$ cat src/rtl/fifo_show_ahead_drain.sv
// Read-side drain controller for a show-ahead FIFO. It accumulates words until a
// threshold, full, timeout or flush, then streams them out through a 2-entry skid buffer.
module fifo_show_ahead_drain #(
  parameter int DATA_W    = 11,
  parameter int USEDW_W   = 8,
  parameter int BURST_MIN = 16,
  parameter int TIMEOUT   = 64,
  parameter int CNT_W     = 16
) (
  input  logic               clock,
  input  logic               reset,
  input  logic               cfg_enable,
  input  logic               flush,
  input  logic [DATA_W-1:0]  fifo_q,
  input  logic               fifo_empty,
  input  logic               fifo_full,
  input  logic [USEDW_W-1:0] fifo_usedw,
  output logic               fifo_rdreq,
  output logic               out_valid,
  output logic [DATA_W-1:0]  out_data,
  input  logic               out_ready,
  output logic [CNT_W-1:0]   words_drained,
  output logic               busy
);

  localparam int TIMER_W = (TIMEOUT > 1) ? $clog2(TIMEOUT) : 1;
  localparam logic [TIMER_W-1:0] TIMER_LAST = TIMER_W'(TIMEOUT - 1);
  localparam logic [USEDW_W-1:0] BURST_LVL  = USEDW_W'(BURST_MIN);

  typedef enum logic [1:0] {IDLE, ACCUM, DRAIN} state_t;

  state_t             state, state_next;
  logic [TIMER_W-1:0] timer, timer_next;
  logic [1:0]         occ;
  logic [DATA_W-1:0]  head, tail;
  logic               push, pop, drain_start;

  // Pop depends only on registered state/occupancy, never on out_ready.
  assign fifo_rdreq  = (state == DRAIN) && !fifo_empty && (occ != 2'd2) && !reset;
  assign push        = fifo_rdreq;
  assign out_valid   = (occ != 2'd0);
  assign pop         = out_valid && out_ready;
  assign out_data    = head;
  assign busy        = (state != IDLE) || (occ != 2'd0);
  // fifo_full is needed because usedw wraps to 0 when the FIFO is full.
  assign drain_start = (fifo_usedw >= BURST_LVL) || fifo_full || flush || (timer == TIMER_LAST);

  always_comb begin
    state_next = state;
    timer_next = timer;
    case (state)
      IDLE: begin
        if (cfg_enable && !fifo_empty) begin
          state_next = ACCUM;
          timer_next = '0;
        end
      end
      ACCUM: begin
        if (!cfg_enable)      state_next = IDLE;
        else if (drain_start) state_next = DRAIN;
        else                  timer_next = timer + 1'b1;
      end
      DRAIN: begin
        if (fifo_empty || !cfg_enable) state_next = IDLE;
      end
      default: state_next = IDLE;
    endcase
  end

  always_ff @(posedge clock) begin
    if (reset) begin
      state         <= IDLE;
      timer         <= '0;
      occ           <= 2'd0;
      head          <= '0;
      tail          <= '0;
      words_drained <= '0;
    end else begin
      state <= state_next;
      timer <= timer_next;
      case ({push, pop})
        2'b10:   occ <= occ + 2'd1;
        2'b01:   occ <= occ - 2'd1;
        default: occ <= occ;
      endcase
      // head is always the oldest entry; tail only fills when head is held.
      if (push && ((occ == 2'd0) || pop)) head <= fifo_q;
      else if (pop)                       head <= tail;
      if (push && (occ == 2'd1) && !pop)  tail <= fifo_q;
      if (pop) words_drained <= words_drained + 1'b1;
    end
  end

endmodule
$ cat config.mk
export PLATFORM = ihp-sg13g2
export DESIGN_NAME = fifo_show_ahead_drain
export DESIGN_NICKNAME = d
export VERILOG_FILES = /design/src/rtl/fifo_show_ahead_drain.sv
export SDC_FILE = /design/constraint.sdc
export NUM_CORES = 1
export LEC_CHECK = 0
export BUFFER_PORTS_ARGS = -buffer_cell sg13g2_buf_1
export CAP_MARGIN = 20
export CELL_PAD_IN_SITES_DETAIL_PLACEMENT = 0
export CELL_PAD_IN_SITES_GLOBAL_PLACEMENT = 2
export CORE_MARGIN = 20
export CORE_UTILIZATION = 36
export CTS_BUF_LIST = sg13g2_buf_16
export DETAILED_ROUTE_END_ITERATION = 8
export GPL_TIMING_DRIVEN = 0
export MAX_ROUTING_LAYER = Metal4
export PLACE_DENSITY = 0.85
export SLEW_MARGIN = 25
export SYNTH_ARGS = -nofsm -noshare
export SYNTH_HDL_FRONTEND = slang
export SYNTH_SLANG_ARGS = --single-unit
$ cat constraint.sdc
create_clock -name clock -period 1.8 [get_ports clock]
set_clock_uncertainty 0.1 [all_clocks]
set_input_delay 0.09 -clock clock [delete_from_list [all_inputs] [get_ports clock]]
set_output_delay 0.09 -clock clock [all_outputs]
set_load 0.1 [all_outputs]
$ cat ihp-sg13g2_excerpts/config.mk
# From ihp-sg13g2/config.mk (excerpt)
# A value set with ?= is a default, which the design's own settings replace.
export DONT_USE_CELLS += \
sg13g2_lgcp_1 \
sg13g2_sighold \
sg13g2_slgcp_1 \
sg13g2_dfrbp_2
export MIN_ROUTING_LAYER    ?= Metal2
export MAX_ROUTING_LAYER    ?= Metal5
$ cat ihp-sg13g2_excerpts/tech.lef
# From ihp-sg13g2/lef/sg13g2_tech.lef (excerpt)
LAYER Metal2
  TYPE ROUTING ;
  DIRECTION VERTICAL ;
  PITCH 0.48 ;
  WIDTH 0.20 ;
END Metal2
LAYER Metal3
  TYPE ROUTING ;
  DIRECTION HORIZONTAL ;
  PITCH 0.42 ;
  WIDTH 0.20 ;
END Metal3
LAYER Metal4
  TYPE ROUTING ;
  DIRECTION VERTICAL ;
  PITCH 0.48 ;
  WIDTH 0.20 ;
END Metal4
LAYER Metal5
  TYPE ROUTING ;
  DIRECTION HORIZONTAL ;
  PITCH 0.42 ;
  WIDTH 0.20 ;
END Metal5
# From ihp-sg13g2/lef/sg13g2_stdcell.lef (excerpt)
SITE CoreSite
  CLASS CORE ;
  SIZE 0.48 BY 3.78 ;
END CoreSite
$ cat ihp-sg13g2_excerpts/setRC.tcl
# From ihp-sg13g2/setRC.tcl (excerpt)
# Resistance in kohm and capacitance in pF, per um of wire. Final timing uses extracted values instead.
set_layer_rc -layer Metal2 -resistance 2.53519E-03 -capacitance 1.69121E-04
set_layer_rc -layer Metal3 -resistance 1.54329E-03 -capacitance 1.82832E-04
set_layer_rc -layer Metal4 -resistance 6.31424E-04 -capacitance 1.66454E-04
set_layer_rc -layer Metal5 -resistance 6.84051E-04 -capacitance 8.57431E-05
set_wire_rc -signal -resistance 2.07259E-03 -capacitance 1.73072E-04
set_wire_rc -clock -resistance 2.48603E-03 -capacitance 1.44812E-04
$ cat ihp-sg13g2_excerpts/cells.lib
/* An excerpt, not the whole library; the values are those that the flow read. It holds, for a
   selection of cell families, the type with the most total area after synthesis of the first run.
   Some cells of the worst setup path after layout of the first run are included. Some of that
   path's arcs have their delay table, in full. Everything else is left out. */
/* ihp-sg13g2/lib/sg13g2_stdcell_typ_1p20V_25C.lib */
library (sg13g2_stdcell_typ_1p20V_25C) {
  delay_model : table_lookup;
  capacitive_load_unit (1,pf);
  leakage_power_unit : "1pW";
  time_unit : "1ns";
  voltage_unit : "1V";
  nom_temperature : 25;
  nom_voltage : 1.2;
  operating_conditions (sg13g2_stdcell_typ_1p20V_25C) {
    process : 1;
    temperature : 25;
    voltage : 1.2;
  }
  lu_table_template (TIMING_DELAY_7x7ds1) {
    variable_1 : input_net_transition;
    variable_2 : total_output_net_capacitance;
  }
  cell (sg13g2_buf_1) {
    area : 7.2576;
    pin (X) {
      direction : "output";
      function : "A";
      timing () {
        related_pin : "A";
        timing_sense : positive_unate;
        timing_type : combinational;
        cell_rise (TIMING_DELAY_7x7ds1) {
          index_1 ("0.0186, 0.0966, 0.174, 0.3294, 0.6408, 1.263, 2.5074");
          index_2 ("0.001, 0.0234, 0.039, 0.0648, 0.108, 0.18, 0.3");
          values ( \
            "0.0497009, 0.115315, 0.158891, 0.230819, 0.350969, 0.551218, 0.884669", \
            "0.0829743, 0.149228, 0.192875, 0.26469, 0.385024, 0.585176, 0.91895", \
            "0.103788, 0.170779, 0.214343, 0.286279, 0.406452, 0.606907, 0.940268", \
            "0.132908, 0.202704, 0.246186, 0.317797, 0.437829, 0.63809, 0.971759", \
            "0.172056, 0.249008, 0.292117, 0.363637, 0.483223, 0.683356, 1.01661", \
            "0.224761, 0.315172, 0.358203, 0.429152, 0.5489, 0.747993, 1.08054", \
            "0.295565, 0.406667, 0.45348, 0.525325, 0.64542, 0.845755, 1.1786" \
          );
        }
      }
    }
    pin (A) {
      direction : "input";
      capacitance : 0.00226339;
      rise_capacitance : 0.00229273;
      fall_capacitance : 0.00223405;
    }
  }
  cell (sg13g2_dfrbpq_1) {
    area : 48.9888;
    cell_leakage_power : 510.516;
    pin (Q) {
      direction : "output";
      function : "IQ";
    }
    pin (CLK) {
      direction : "input";
      capacitance : 0.00276968;
      rise_capacitance : 0.00296935;
      fall_capacitance : 0.00253673;
    }
    pin (D) {
      direction : "input";
      capacitance : 0.00141962;
      rise_capacitance : 0.00140953;
      fall_capacitance : 0.00142972;
    }
    pin (RESET_B) {
      direction : "input";
      capacitance : 0.00508666;
      rise_capacitance : 0.00509659;
      fall_capacitance : 0.00507838;
    }
    ff (IQ,IQN) {
      clear : "RESET_B'";
      clocked_on : "CLK";
      next_state : "D";
    }
  }
  cell (sg13g2_mux2_1) {
    area : 18.144;
    cell_leakage_power : 246.339;
    pin (X) {
      direction : "output";
      function : "(!S*A0)+(S*A1)";
    }
    pin (A0) {
      direction : "input";
      capacitance : 0.00278055;
      rise_capacitance : 0.00282301;
      fall_capacitance : 0.00273808;
    }
    pin (A1) {
      direction : "input";
      capacitance : 0.00288461;
      rise_capacitance : 0.0029269;
      fall_capacitance : 0.00284232;
    }
    pin (S) {
      direction : "input";
      capacitance : 0.00505031;
      rise_capacitance : 0.00509659;
      fall_capacitance : 0.00500403;
    }
  }
  cell (sg13g2_nand4_1) {
    area : 10.8864;
    pin (Y) {
      direction : "output";
      function : "!(A*B*C*D)";
      timing () {
        related_pin : "C";
        timing_sense : negative_unate;
        timing_type : combinational;
        cell_fall (TIMING_DELAY_7x7ds1) {
          index_1 ("0.0186, 0.0966, 0.174, 0.3294, 0.6408, 1.263, 2.5074");
          index_2 ("0.001, 0.0234, 0.039, 0.0648, 0.108, 0.18, 0.3");
          values ( \
            "0.0791897, 0.257114, 0.379621, 0.581898, 0.920276, 1.48483, 2.42468", \
            "0.10484, 0.287102, 0.410026, 0.612881, 0.951772, 1.51633, 2.45636", \
            "0.122763, 0.31317, 0.436788, 0.639716, 0.978718, 1.5433, 2.48382", \
            "0.149237, 0.359991, 0.487556, 0.692292, 1.03187, 1.59691, 2.53813", \
            "0.184844, 0.43981, 0.57861, 0.793643, 1.13878, 1.70466, 2.64554", \
            "0.231357, 0.56474, 0.728882, 0.968928, 1.3381, 1.91894, 2.86522", \
            "0.305536, 0.750595, 0.96008, 1.24848, 1.67121, 2.30329, 3.28792" \
          );
        }
      }
    }
    pin (A) {
      direction : "input";
      capacitance : 0.00287103;
      rise_capacitance : 0.00290247;
      fall_capacitance : 0.00283958;
    }
    pin (B) {
      direction : "input";
      capacitance : 0.00301034;
      rise_capacitance : 0.00310698;
      fall_capacitance : 0.00291369;
    }
    pin (C) {
      direction : "input";
      capacitance : 0.00302907;
      rise_capacitance : 0.00313842;
      fall_capacitance : 0.00291972;
    }
    pin (D) {
      direction : "input";
      capacitance : 0.00299934;
      rise_capacitance : 0.00312127;
      fall_capacitance : 0.00287742;
    }
  }
  cell (sg13g2_nor2_1) {
    area : 7.2576;
    cell_leakage_power : 82.9235;
    pin (Y) {
      direction : "output";
      function : "!(A+B)";
    }
    pin (A) {
      direction : "input";
      capacitance : 0.00304068;
      rise_capacitance : 0.00301218;
      fall_capacitance : 0.00306918;
    }
    pin (B) {
      direction : "input";
      capacitance : 0.00291906;
      rise_capacitance : 0.00299277;
      fall_capacitance : 0.00284534;
    }
  }
}
After elaboration in Yosys (flattened, before gate mapping)
Index checks and enable logic that the tools add are counted.
{"block": "op_classes", "n_addsub": 4, "n_lt_le_gt_ge": 1, "n_eq_ne": 12, "n_mux": 12, "reduce_logical": 27}
{"op": "$mux 11", "n": 2}
{"op": "$mux 6", "n": 3}
{"op": "$add 16x1->16 const B", "n": 1}
{"op": "$pmux 6 s2", "n": 1}
{"op": "$reduce_bool 2->1", "n": 5}
{"op": "$ge 8x5->1 const B", "n": 1}
{"op": "$logic_and 1x1->1", "n": 8}
{"op": "$mux 2", "n": 4}
{"op": "$ne 2x2->1 const B", "n": 4}
{"op": "$add 6x1->6 const B", "n": 1}
{"op": "$eq 2x1->1 const B", "n": 3}
{"op": "$eq 6x6->1 const B", "n": 1}
{"op": "$logic_or 1x1->1", "n": 6}
{"op": "$pmux 2 s3", "n": 1}
{"op": "$eq 2x2->1 const B", "n": 2}
{"op": "$logic_not 1->1", "n": 4}
{"op": "$logic_not 2->1", "n": 2}
{"op": "$pmux 2 s2", "n": 1}
{"op": "$reduce_and 4->1", "n": 1}
{"op": "$ne 3x3->1 const B", "n": 1}
{"op": "$reduce_and 3->1", "n": 1}
{"op": "$add 2x1->2 const B", "n": 1}
{"op": "$ne 2x1->1 const B", "n": 1}
{"op": "$sub 2x1->2 const B", "n": 1}
{"block": "word_totals", "register_bits": 48, "inputBits": 26, "out_inout_bits": 30, "word_cells": 62}

Longest topological paths before layout
Gate-level depths: netlist of the first run.
{"block": "depth", "ltp_word": 7, "mapped_depth": 7, "mapped_depth_nobuf": 5}

Worst setup path after synthesis of the first run
OpenSTA, ideal clock, no wires.
{"block": "synth_timing", "path_type": "register to register", "startpoint": "reg words_drained[2]", "endpoint": "reg words_drained[15]", "setup_time_ns": 0.126, "arrival_ns": 1.468, "required_time_ns": 1.574, "slack_ns": 0.106, "stages_incl_launch_ff": 6, "n_path_buf": 0, "period_less_slack_ns": 1.694, "cell_sequence": "dfrbpq_1 nand4_1 nor4_2 nand4_1 or3_1 a21oi_1"}
{"block": "synth_via", "elab_chain_len": 1}
{"element": "from (decl)", "line_no": "22", "text": "output logic [CNT_W-1:0] words_drained,"}
{"element": "from (signal assigned)", "line_no": "90", "text": "if (pop) words_drained <= words_drained + 1'b1;"}
{"element": "$add 16x1->16", "line_no": "90"}
Every way passes these cells.
A chain may end at the register's enable or synchronous reset.

Worst setup path after layout of the first run
{"block": "layout_timing", "startpoint": "reg state[0]", "endpoint": "reg tail[8]"}
{"block": "layout_via", "elab_chain_len": 6}
{"element": "from (decl)", "line_no": "32", "text": "state_t state, state_next;"}
{"element": "from (signal assigned)", "line_no": "79", "text": "state <= state_next;"}
{"element": "$eq 2x2->1", "line_no": "39", "text": "assign fifo_rdreq = (state == DRAIN) && !fifo_empty && (occ != 2'd2) && !reset;"}
{"element": "$logic_and 1x1->1 (3 in series)", "line_no": "39"}
{"element": "$logic_and 1x1->1 (2 in series)", "line_no": "89", "text": "if (push && (occ == 2'd1) && !pop) tail <= fifo_q;"}
{"element": "to (signal assigned)", "line_no": "89"}
{"element": "to (decl)", "line_no": "35", "text": "logic [DATA_W-1:0] head, tail;"}
Every way passes these cells.

Use of the excerpt's cells after synthesis of the first run
{"cell": "dfrbpq_1", "n": 48, "area_um2": 2351.5}
{"cell": "nor2_1", "n": 46, "area_um2": 333.8}
{"cell": "mux2_1", "n": 11, "area_um2": 199.6}
{"cell": "buf_1", "n": 10, "area_um2": 72.6}
{"cell": "nand4_1", "n": 5, "area_um2": 54.4}
{"cell": "other types (22)", "n": 137, "area_um2": 1311.8}
{"cell": "total", "n": 257, "area_um2": 4323.7}

Worst setup path after layout of the first run, arc by arc
With extracted wires. A load is pins plus wire; the timer also models wire resistance, so a delay can differ from the table's value at that load.
{"block": "layout_launch", "path_type": "register to register", "launch_clock_arrival_ns": 0.1654}
{"cell": "dfrbpq_1", "pins": "CLK to Q", "edge_in_out": "rise to fall", "input_wire_delay_ns": 0.0000, "input_slew_ns": 0.0229, "fanout": 4, "output_load_pF": 0.0188, "arc_delay_ns": 0.1997, "out_arrival_ns": 0.3651}
{"cell": "nor2_1", "pins": "A to Y", "edge_in_out": "fall to rise", "input_wire_delay_ns": 0.0002, "input_slew_ns": 0.0654, "fanout": 4, "output_load_pF": 0.0191, "arc_delay_ns": 0.1653, "out_arrival_ns": 0.5307}
{"cell": "nand4_1", "pins": "C to Y", "edge_in_out": "rise to fall", "input_wire_delay_ns": 0.0001, "input_slew_ns": 0.1717, "fanout": 1, "output_load_pF": 0.0027, "arc_delay_ns": 0.1370, "out_arrival_ns": 0.6678}
{"cell": "buf_1", "pins": "A to X", "edge_in_out": "fall to fall", "input_wire_delay_ns": 0.0000, "input_slew_ns": 0.0823, "fanout": 7, "output_load_pF": 0.0334, "arc_delay_ns": 0.1581, "out_arrival_ns": 0.8258}
{"cell": "nor3_1", "pins": "B to Y", "edge_in_out": "fall to rise", "input_wire_delay_ns": 0.0004, "input_slew_ns": 0.1092, "fanout": 4, "output_load_pF": 0.0162, "arc_delay_ns": 0.2373, "out_arrival_ns": 1.0636}
{"cell": "buf_2", "pins": "A to X", "edge_in_out": "rise to rise", "input_wire_delay_ns": 0.0002, "input_slew_ns": 0.2342, "fanout": 3, "output_load_pF": 0.0116, "arc_delay_ns": 0.1485, "out_arrival_ns": 1.2123}
{"cell": "buf_1", "pins": "A to X", "edge_in_out": "rise to rise", "input_wire_delay_ns": 0.0001, "input_slew_ns": 0.0429, "fanout": 8, "output_load_pF": 0.0428, "arc_delay_ns": 0.1797, "out_arrival_ns": 1.3922}
{"cell": "nand2_1", "pins": "B to Y", "edge_in_out": "rise to fall", "input_wire_delay_ns": 0.0004, "input_slew_ns": 0.1792, "fanout": 1, "output_load_pF": 0.0036, "arc_delay_ns": 0.0886, "out_arrival_ns": 1.4812}
{"cell": "a21oi_1", "pins": "A1 to Y", "edge_in_out": "fall to rise", "input_wire_delay_ns": 0.0000, "input_slew_ns": 0.0508, "fanout": 1, "output_load_pF": 0.0037, "arc_delay_ns": 0.0736, "out_arrival_ns": 1.5548}
{"block": "layout_path_end", "arrival_ns": 1.5549, "required_time_ns": 1.7313, "slack_ns": 0.1764}

==> results.tsv, run 1 <==
stage	metric	value	unit
routing	wire_per_inst	21.0	microns
power_and_ir_drop	power_density	459	mW/mm^2
clock_tree	clk_latency	0.17	ns
timing	setup_tns	0	ns
clock_tree	cts_sinks	48	
synthesis	synth_area_leaders	dfrbpq_1 (54%), nor2_1 (7.7%), mux2_1 (4.6%)	
layout	nFillCells	700	
layout	insertedDiodeCount	0	
floorplanning	die_area	0.0224	sq mm
min_path	min_path_type	in -> reg	
timing	hold_violations	0	
synthesis	synth_compound_gate_area_share	0.0692	
grt	grt_pass1_wl	12600	microns
clock_tree	h-tree-depth	3	
power_and_ir_drop	power_leakage	392	nW
timing	drv_fanout	0	
routing	via_per_inst	5.01	
floorplanning	die_h	150	microns
routing	vias	1903	
grt	gr-usage-all-layers	0.0725	
timing	max-slew-margin-rel	0.829	
routing	wl_metal2	4270	microns
critical_path	cp.required	1.73	ns
synthesis	yosysMostFrequentCell	dfrbpq_1	
routing	drtAntennaViolNets	0	
timing	setup_viol	0	
clock_tree	cts_resized	0	
synthesis	synthDominantCellAreaShare	0.544	
routing	drt-initial-drc-count	90	
clock_tree	cts_buffers	9	
synthesis	synth_top_area_cell	dfrbpq_1	
floorplanning	core_area	0.0115	sq mm
placed_design	gp_congestion	0.638	
placed_design	dpl.hpwl	6190	microns
clock_tree	root_buffer	buf_16	
clock_tree	postCtsSetupBuffers	0	
grt	antenna_found_initial	0	
routing	routed_wl	7980	microns
grt	grt_remaining_overflow	0	
timing	tightestPinTransition	0.430	ns
placed_design	place_area	0.00511	sq mm
synthesis	ys_seq_area_frac	0.544	
status	status	completed	
power_and_ir_drop	vdd_drop_max	0.00399	V
critical_path	path_max_fanout	8	
layout	layout.nets	408	
timing	finalCritPeriodShare	0.902	
layout	final_area	0.00561	sq mm
timing	maxSlewViolCount	0	
synthesis	synth_cell_types	27	
placed_design	io_buffers	51	
synthesis	ys_warn_count	1	
routing	wl_metal4	32	microns
floorplanning	nWellTaps	0	
critical_path	crit_path_end_kind	register	
synthesis	syn_inst	257	
critical_path	crit_path_start_kind	register	
synthesis	syn_area	0.00432	sq mm
grt	grt_pass1_vias	2085	
flow_run	drv_cap	0	
floorplanning	initial_core_util	0.375	
synthesis	synth_mux_area_frac	0.0462	
synthesis	syn_area_per_cell	16.8	sq um
clock_tree	clock_path_buffers	2	
timing	fmax	616	MHz
synthesis	synth_comb_area_leader	simple AND/OR/NAND/NOR gates	
synthesis	synthTopCellsByCount	dfrbpq_1 (48), nor2_1 (46), a21oi_1 (20), nand2_1 (19), nand2b_1 (15)	
synthesis	synth-simple-area-share	0.251	
routing	drtPass1Iterations	4	
floorplanning	core.rowCount	28	
synthesis	synth_seq_cells	48	
synthesis	synthFlopType	dfrbpq_1	
timing	fin_crit	1.62	ns
layout	syn2layout_area_growth	29.8	%
floorplanning	dieWidth	150	microns
layout	drive_above_1_share	0.0316	
routing	metal3_length	3670	microns
timing	grt_setup_unrepaired	no	
synthesis	synth_xor_area_frac	0.0537	
clock_tree	cts_tree	done	
floorplanning	ioPinCount	56	
routing	drc_errors	0	
grt	grt_max_degree	9	
critical_path	crit_arrival	1.55	ns
critical_path	crit_type	reg -> reg	
clock_tree	clkTransAtPathRegs	0.02	ns
## repair_timing
item / CTS / global route
hold buffers: 6 / 0
hold endpoints to repair: 6 / 0
endpoints found under the setup margin: 0 / 0
## cell usage in the layout, fill, tap and decap left out, types with 7 or more instances in the layout
| cell type | instances |
|---|---|
| buf_1 | 71 |
| dfrbpq_1 | 48 |
| tiehi | 48 |
| nor2_1 | 46 |
| a21oi_1 | 20 |
| nand2_1 | 19 |
| nand2b_1 | 15 |
| nor3_1 | 14 |
| mux2_1 | 11 |
| inv_1 | 10 |
| o21ai_1 | 9 |
| xor2_1 | 9 |
| buf_16 | 9 |
| nand3_1 | 8 |
| xnor2_1 | 7 |
## per-layer routing
metal	global-route usage	share of wire	vias up
Metal1	-	-	1098
Metal2	0.131	0.54	797
Metal3	0.0833	0.46	8
Metal4	0	0.0040	0
Metal5	-	0	-
## flip-flops by register name, summed over array words and instances, names as in the netlist
register / count
occ: 2
out_data: 11
state: 2
tail: 11
timer: 6
words_drained: 16
## metrics by stage
| stage | hold WS, ns | util | power, W | worst slack [ns] | cells |
|---|---|---|---|---|---|
| CTS | 0.00213 | 0.487 | 0.00260 | 0.168 | 380 |
| floorplan | 0.0801 | - | 0.00151 | 0.106 | 304 |
| global route | 0.0154 | 0.487 | 0.00265 | 0.00866 | 380 |
| finish | 0.00461 | 0.487 | 0.00258 | 0.176 | 380 |
| global placement | 0.172 | 0.437 | 0.00153 | 0.262 | 355 |
| detailed placement | 0.173 | 0.443 | 0.00154 | 0.174 | 365 |
## critical path: stages (launching register included)
cell	delay (ns)
dfrbpq_1	0.20
nor2_1	0.17
nand4_1	0.14
buf_1	0.16
nor3_1	0.24
buf_2	0.15
buf_1	0.18
nand2_1	0.09
a21oi_1	0.07
## final cells by class
class,instances,area [sq um],share of cell area
multi-input cells,186,1810,0.323
repair buffers,67,541,0.0963
clock buffers,9,408,0.0727
plain buffers,12,96.2,0.0171
flip-flops and latches,48,2350,0.419
inverters,10,54.4,0.00970
tie cells,48,348,0.0621
## power breakdown
group / switching [W] / total (W) / internal (W)
registers: 0.00000191 / 0.00145 / 0.00145
clock network: 0.000315 / 0.00104 / 0.000725
logic: 0.0000554 / 0.0000820 / 0.0000265
total: 0.000372 / 0.00258 / 0.00220
## path summary, 6_finish.rpt
| kind | slack (ns) | startpoint | to | depth (start not counted) |
|---|---|---|---|---|
| setup / recovery | 0.18 | state[0] | tail[8] | 8 |
| hold / removal | 0.005 | cfg_enable | state[1] | 3 |
| setup reg to reg | 0.18 | state[0] | tail[8] | 8 |
| hold reg to reg | 0.18 | timer[5] | timer[5] | 2 |
## cells by family (layout without fill, tap and decap cells)
logic type,after synthesis,count (layout)
AO/OA/AOI/OAI,32,32
AND/OR/NAND/NOR,127,127
multiplexers,11,11
other,1,48
XOR/XNOR,16,16
buffers and inverters,22,98
flip-flops,48,48
Power figures use the tool's default switching activity.
==> inputs of run 2 (changes only) <==
- ABC_AREA: not set -> 1
- CORE_UTILIZATION: 36 -> 35
==> results.tsv, run 2 <==
stage	metric	value	unit
routing	drt-initial-drc-count	46	
critical_path	crit_type	reg -> reg	
clock_tree	clk_latency	0.16	ns
floorplanning	initial_core_util	0.369	
timing	setup_viol	0	
synthesis	synth_cell_types	25	
routing	metal3_length	3680	microns
layout	layout_commonest_cell	buf_1	
clock_tree	cts_buffers	9	
critical_path	crit_arrival	1.38	ns
synthesis	synthFlopType	dfrbpq_1	
synthesis	synthDominantCellAreaShare	0.543	
clock_tree	postCtsSetupBuffers	0	
synthesis	syn_area_per_cell	15.1	sq um
timing	finalCritPeriodShare	0.805	
timing	setup_tns	0	ns
clock_tree	cts_resized	0	
floorplanning	core_area	0.0117	sq mm
critical_path	crit_path_end_kind	register	
flow_run	drv_cap	0	
floorplanning	die_h	151	microns
grt	grt_pass1_vias	2132	
placed_design	dpl.hpwl	6750	microns
power_and_ir_drop	power_leakage	409	nW
critical_path	path_max_fanout	8	
routing	wire_per_inst	20.9	microns
synthesis	syn_inst	287	
synthesis	syn_area	0.00433	sq mm
timing	hold_violations	0	
clock_tree	cts_sinks	48	
synthesis	ys_seq_area_frac	0.543	
critical_path	crit_path_start_kind	register	
clock_tree	clkTransAtPathRegs	0.02	ns
placed_design	gp_congestion	0.641	
floorplanning	dieWidth	151	microns
floorplanning	ioPinCount	56	
layout	largest_register_ffs	16	
layout	multiInputGateArea	0.00170	sq mm
floorplanning	die_area	0.0229	sq mm
routing	wl_metal2	4720	microns
synthesis	synth_top_area_cell	dfrbpq_1	
synthesis	synth_area_leaders	dfrbpq_1 (54%), nor2_1 (8.0%), a21oi_1 (7.1%)	
min_path	min_path_type	in -> reg	
layout	nFillCells	731	
timing	grt_setup_unrepaired	no	
layout	layout.nets	431	
layout	regMostFlops	words_drained	
grt	antenna_found_initial	0	
routing	drtPass1Iterations	4	
synthesis	ys_warn_count	1	
grt	grt_max_degree	9	
placed_design	io_buffers	50	
routing	wl_metal4	34	microns
layout	drive_above_1_share	0.0645	
timing	fmax	690	MHz
synthesis	synth_seq_cells	48	
clock_tree	h-tree-depth	3	
clock_tree	root_buffer	buf_16	
grt	grt_remaining_overflow	0	
clock_tree	clock_path_buffers	2	
routing	vias	2030	
clock_tree	cts_tree	done	
critical_path	cp.required	1.73	ns
placed_design	dp.cells	394	
timing	tightestPinTransition	0.433	ns
power_and_ir_drop	power_density	479	mW/mm^2
power_and_ir_drop	vdd_drop_max	0.00796	V
layout	syn2layout_area_growth	27.4	%
routing	drc_errors	0	
layout	insertedDiodeCount	0	
clock_tree	ctsHoldBuffers	0	
timing	drv_fanout	0	
synthesis	synthTopCellsByCount	dfrbpq_1 (48), nor2_1 (48), a21oi_1 (34), nor3_1 (32), inv_1 (30)	
grt	gr-usage-all-layers	0.0725	
layout	final_cell_mix	buf_1 (68), nor2_1 (48), dfrbpq_1 (48), tiehi (48), a21oi_1 (34)	
timing	maxSlewViolCount	0	
floorplanning	nWellTaps	0	
timing	max-slew-margin-rel	0.827	
status	status	completed	
layout	register_area	0.00235	sq mm
floorplanning	core.rowCount	28	
routing	via_per_inst	5.04	
routing	drtAntennaViolNets	0	
layout	final_cells	403	
timing	fin_crit	1.45	ns
routing	routed_wl	8430	microns
grt	grt_pass1_wl	13500	microns
==> run 2: layout make-up <==
class                           instances  share of cell area
Inverter                               32              0.0322
Buffer                                 12              0.0171
Timing Repair Buffer                   60              0.0789
Clock buffer                            9              0.0740
Sequential cell                        48               0.426
Tie cell                               48              0.0632
Multi-Input combinational cell        194               0.308
==> run 2: stage by stage <==
step | utilization | instance area, sq um | worst slack, ns | power, W | hold WS, ns
after floorplan | - | 4670 | 0.139 | 0.00157 | 0.112
after global placement | 0.429 | 5030 | 0.368 | 0.00161 | 0.177
after detailed placement | 0.435 | 5110 | 0.342 | 0.00161 | 0.180
after CTS | 0.470 | 5520 | 0.340 | 0.00267 | 0.0135
after global routing | 0.470 | 5520 | 0.200 | 0.00272 | 0.0211
final | 0.470 | 5520 | 0.352 | 0.00264 | 0.0291
==> run 2: report_power, final <==
group	internal (W)	switching, W
Clock	0.000726	0.000315
Sequential	0.00146	0.00000483
Combinational	0.0000330	0.000105
==> run 2: final timing paths <==
check | from | end | slack [ns] | depth (start not counted)
worst max-delay path | occ[0] | tail[4] | 0.35 | 9
worst min-delay path | fifo_q[9] | out_data[9] | 0.03 | 3
worst max register to register | occ[0] | tail[4] | 0.35 | 9
worst min register to register | timer[4] | timer[4] | 0.18 | 2
==> run 2: kinds of logic (layout without fill, tap and decap cells) <==
logic type | Yosys count | after routing | synth area share
buf+inv | 44 | 113 | 0.0628
simple gates | 144 | 144 | 0.284
mux | 1 | 1 | 0.00419
flops | 48 | 48 | 0.543
compound gates | 49 | 49 | 0.104
other cells | 1 | 48 | 0.00168
==> run 2: critical path: stages (launching register included) <==
cell and delay, ns:
dfrbpq_1 0.22, nor2_2 0.07, nor2b_2 0.11, inv_1 0.16, nand3_1 0.07, buf_1 0.11
buf_2 0.11, buf_1 0.20, o21ai_1 0.09, a21oi_1 0.07
==> run 2: layer usage <==
layer,part of all wire,track usage
Metal4,0.0040,0
Metal5,0,-
Metal3,0.44,0.0813
Metal2,0.56,0.134
==> inputs of run 3 (changes only) <==
- CORE_UTILIZATION: 35 -> 31
- PLACE_DENSITY: 0.85 -> 0.8
- clock period: 1.8 -> 1.2 ns (I/O delays scaled with it)
==> results.tsv, run 3 (synthesis gave the netlist of run 2 again) <==
stage	metric	value	unit
status	status	finished, violations left	
status	violations	negative setup slack	
routing	drtPass1Iterations	4	
critical_path	crit_type	reg -> reg	
critical_path	timing.rr.start	occ[1]	
clock_tree	h-tree-depth	3	
routing	wl_metal2	5560	microns
layout	drive_above_1_share	0.273	
routing	wire_per_inst	20.7	microns
critical_path	crit_path_end_kind	register	
placed_design	dp_slack	-0.245	ns
routing	drtAntennaViolNets	0	
placed_design	place_area	0.00518	sq mm
layout	syn2layout_area_growth	53.5	%
layout	layout_commonest_cell	buf_1	
clock_tree	clk_latency	0.16	ns
min_path	min_path_type	in -> reg	
grt	grt_max_degree	9	
layout	insertedDiodeCount	0	
critical_path	path_cells	buf_2 -> nor2b_2 -> nor3_2 -> buf_1 -> nand3_1 -> buf_2 -> buf_8 -> buf_16 -> o21ai_1 -> a21oi_1	
clock_tree	cts_tree	done	
routing	routed_wl	9750	microns
critical_path	path_delay_family	buffers and inverters	
grt	gr-usage-metal4	0	
critical_path	cpMostUsedCell	buf_2	
routing	drc_errors	0	
routing	wl_metal4	26	microns
routing	via_per_inst	4.78	
floorplanning	ioPinCount	56	
grt	grt_use_metal2	0.137	
clock_tree	cts_buffers	9	
floorplanning	core_area	0.0133	sq mm
routing	drt-initial-drc-count	76	
critical_path	startpoint	occ[1]	
floorplanning	die_h	158	microns
routing	metal3_length	4160	microns
timing	max-slew-margin-rel	0.827	
layout	final_cell_mix	buf_1 (96), tiehi (48), nor2_1 (38)	
timing	maxSlewViolCount	0	
layout	final_area	0.00665	sq mm
power_and_ir_drop	vdd_drop_max	0.00883	V
power_and_ir_drop	power_leakage	452	nW
floorplanning	die_area	0.0250	sq mm
floorplanning	dieWidth	158	microns
layout	nFillCells	806	
timing	hold_violations	0	
clock_tree	clkTransAtPathRegs	0.02	ns
placed_design	io_buffers	50	
grt	grt_pass1_wl	14900	microns
grt	antenna_found_initial	0	
critical_path	cp-endpoint	tail[2]	
critical_path	path_max_fanout	8	
placed_design	gp_congestion	0.605	
timing	fmax	787	MHz
critical_path	crit_arrival	1.21	ns
timing	grt_setup_unrepaired	yes	
critical_path	slowest_stage	dfrbpq_2	
floorplanning	nWellTaps	0	
critical_path	crit_path_start_kind	register	
critical_path	reg2regPathDepth	10	
timing	hold_ws	0.00911	ns
flow_run	drv_cap	0	
timing	tightestPinTransition	0.434	ns
critical_path	reg2reg_slack	-0.07	ns
clock_tree	root_buffer	buf_16	
timing	setup_tns	-0.712	ns
grt	grt_pass1_vias	2368	
floorplanning	initial_core_util	0.325	
critical_path	crit_cells	10	
clock_tree	clock_path_buffers	2	
critical_path	rr_endpoint	tail[2]	
critical_path	path_buf_inv	5	
grt	grt.busiest_layer	Metal2	
layout	largest_register_ffs	16	
grt	grt_util_metal3	0.0872	
timing	setup_viol	14	
critical_path	cp.required	1.14	ns
clock_tree	cts_sinks	48	
layout	layout.nets	493	
routing	vias	2254	
timing	fin_ws	-0.0704	ns
grt	grt_remaining_overflow	0	
floorplanning	core.rowCount	30	
placed_design	dpl.hpwl	6980	microns
timing	drv_fanout	0	
power_and_ir_drop	power_density	618	mW/mm^2
critical_path	critPathMaxStageDelay	0.18	ns
timing	finalCritPeriodShare	1.06	
min_path	hold_depth	2	
grt	gr-usage-all-layers	0.0758	
timing	fin_crit	1.27	ns
layout	regMostFlops	words_drained	
==> run 3: worst min path at each step <==
stage,to,start
4_1_cts,out_data[9],fifo_q[9]
3_3_place_gp,out_data[6],fifo_q[6]
3_5_place_dp,out_data[3],fifo_q[3]
5_1_grt,out_data[7],fifo_q[7]
2_1_floorplan,out_data[1],fifo_q[1]
6_report,words_drained[9],reset
==> run 3: metal layers <==
metal / share of wire / up-vias
Metal5: 0 / -
Metal3: 0.43 / 10
Metal1: - / 1292
Metal2: 0.57 / 952
Metal4: 0.0027 / 0
==> run 3: final cells by class <==
type	count	area (sq um)	area share
Inverter	32	203	0.0306
Clock buffer	9	408	0.0614
Timing Repair Buffer	122	1150	0.172
Multi-Input combinational cell	194	2010	0.302
Clock inverter	7	38.1	0.00573
Buffer	12	122	0.0183
Tie cell	48	348	0.0524
Sequential cell	48	2380	0.357
==> run 3: power by group <==
group          internal, W  switching, W  total (W)
combinational     0.000108      0.000188   0.000296
clock              0.00111      0.000507    0.00161
sequential         0.00219    0.00000603    0.00220
total              0.00340      0.000701    0.00411
==> run 3: per-stage QoR <==
step	instances	utilization	total power, W
global placement	384	0.383	0.00242
detailed placement	394	0.388	0.00242
finish	472	0.499	0.00411
floorplan	334	-	0.00236
global route	472	0.499	0.00424
CTS	455	0.465	0.00412
==> run 3: timing repair <==
item / CTS / global route
resized for setup: 34 / 59
hold buffers: 9 / 1
endpoints found under the hold margin: 11 / 1
pin swaps: 13 / 26
setup endpoints to repair: 38 / 45
setup buffers: 38 / 25
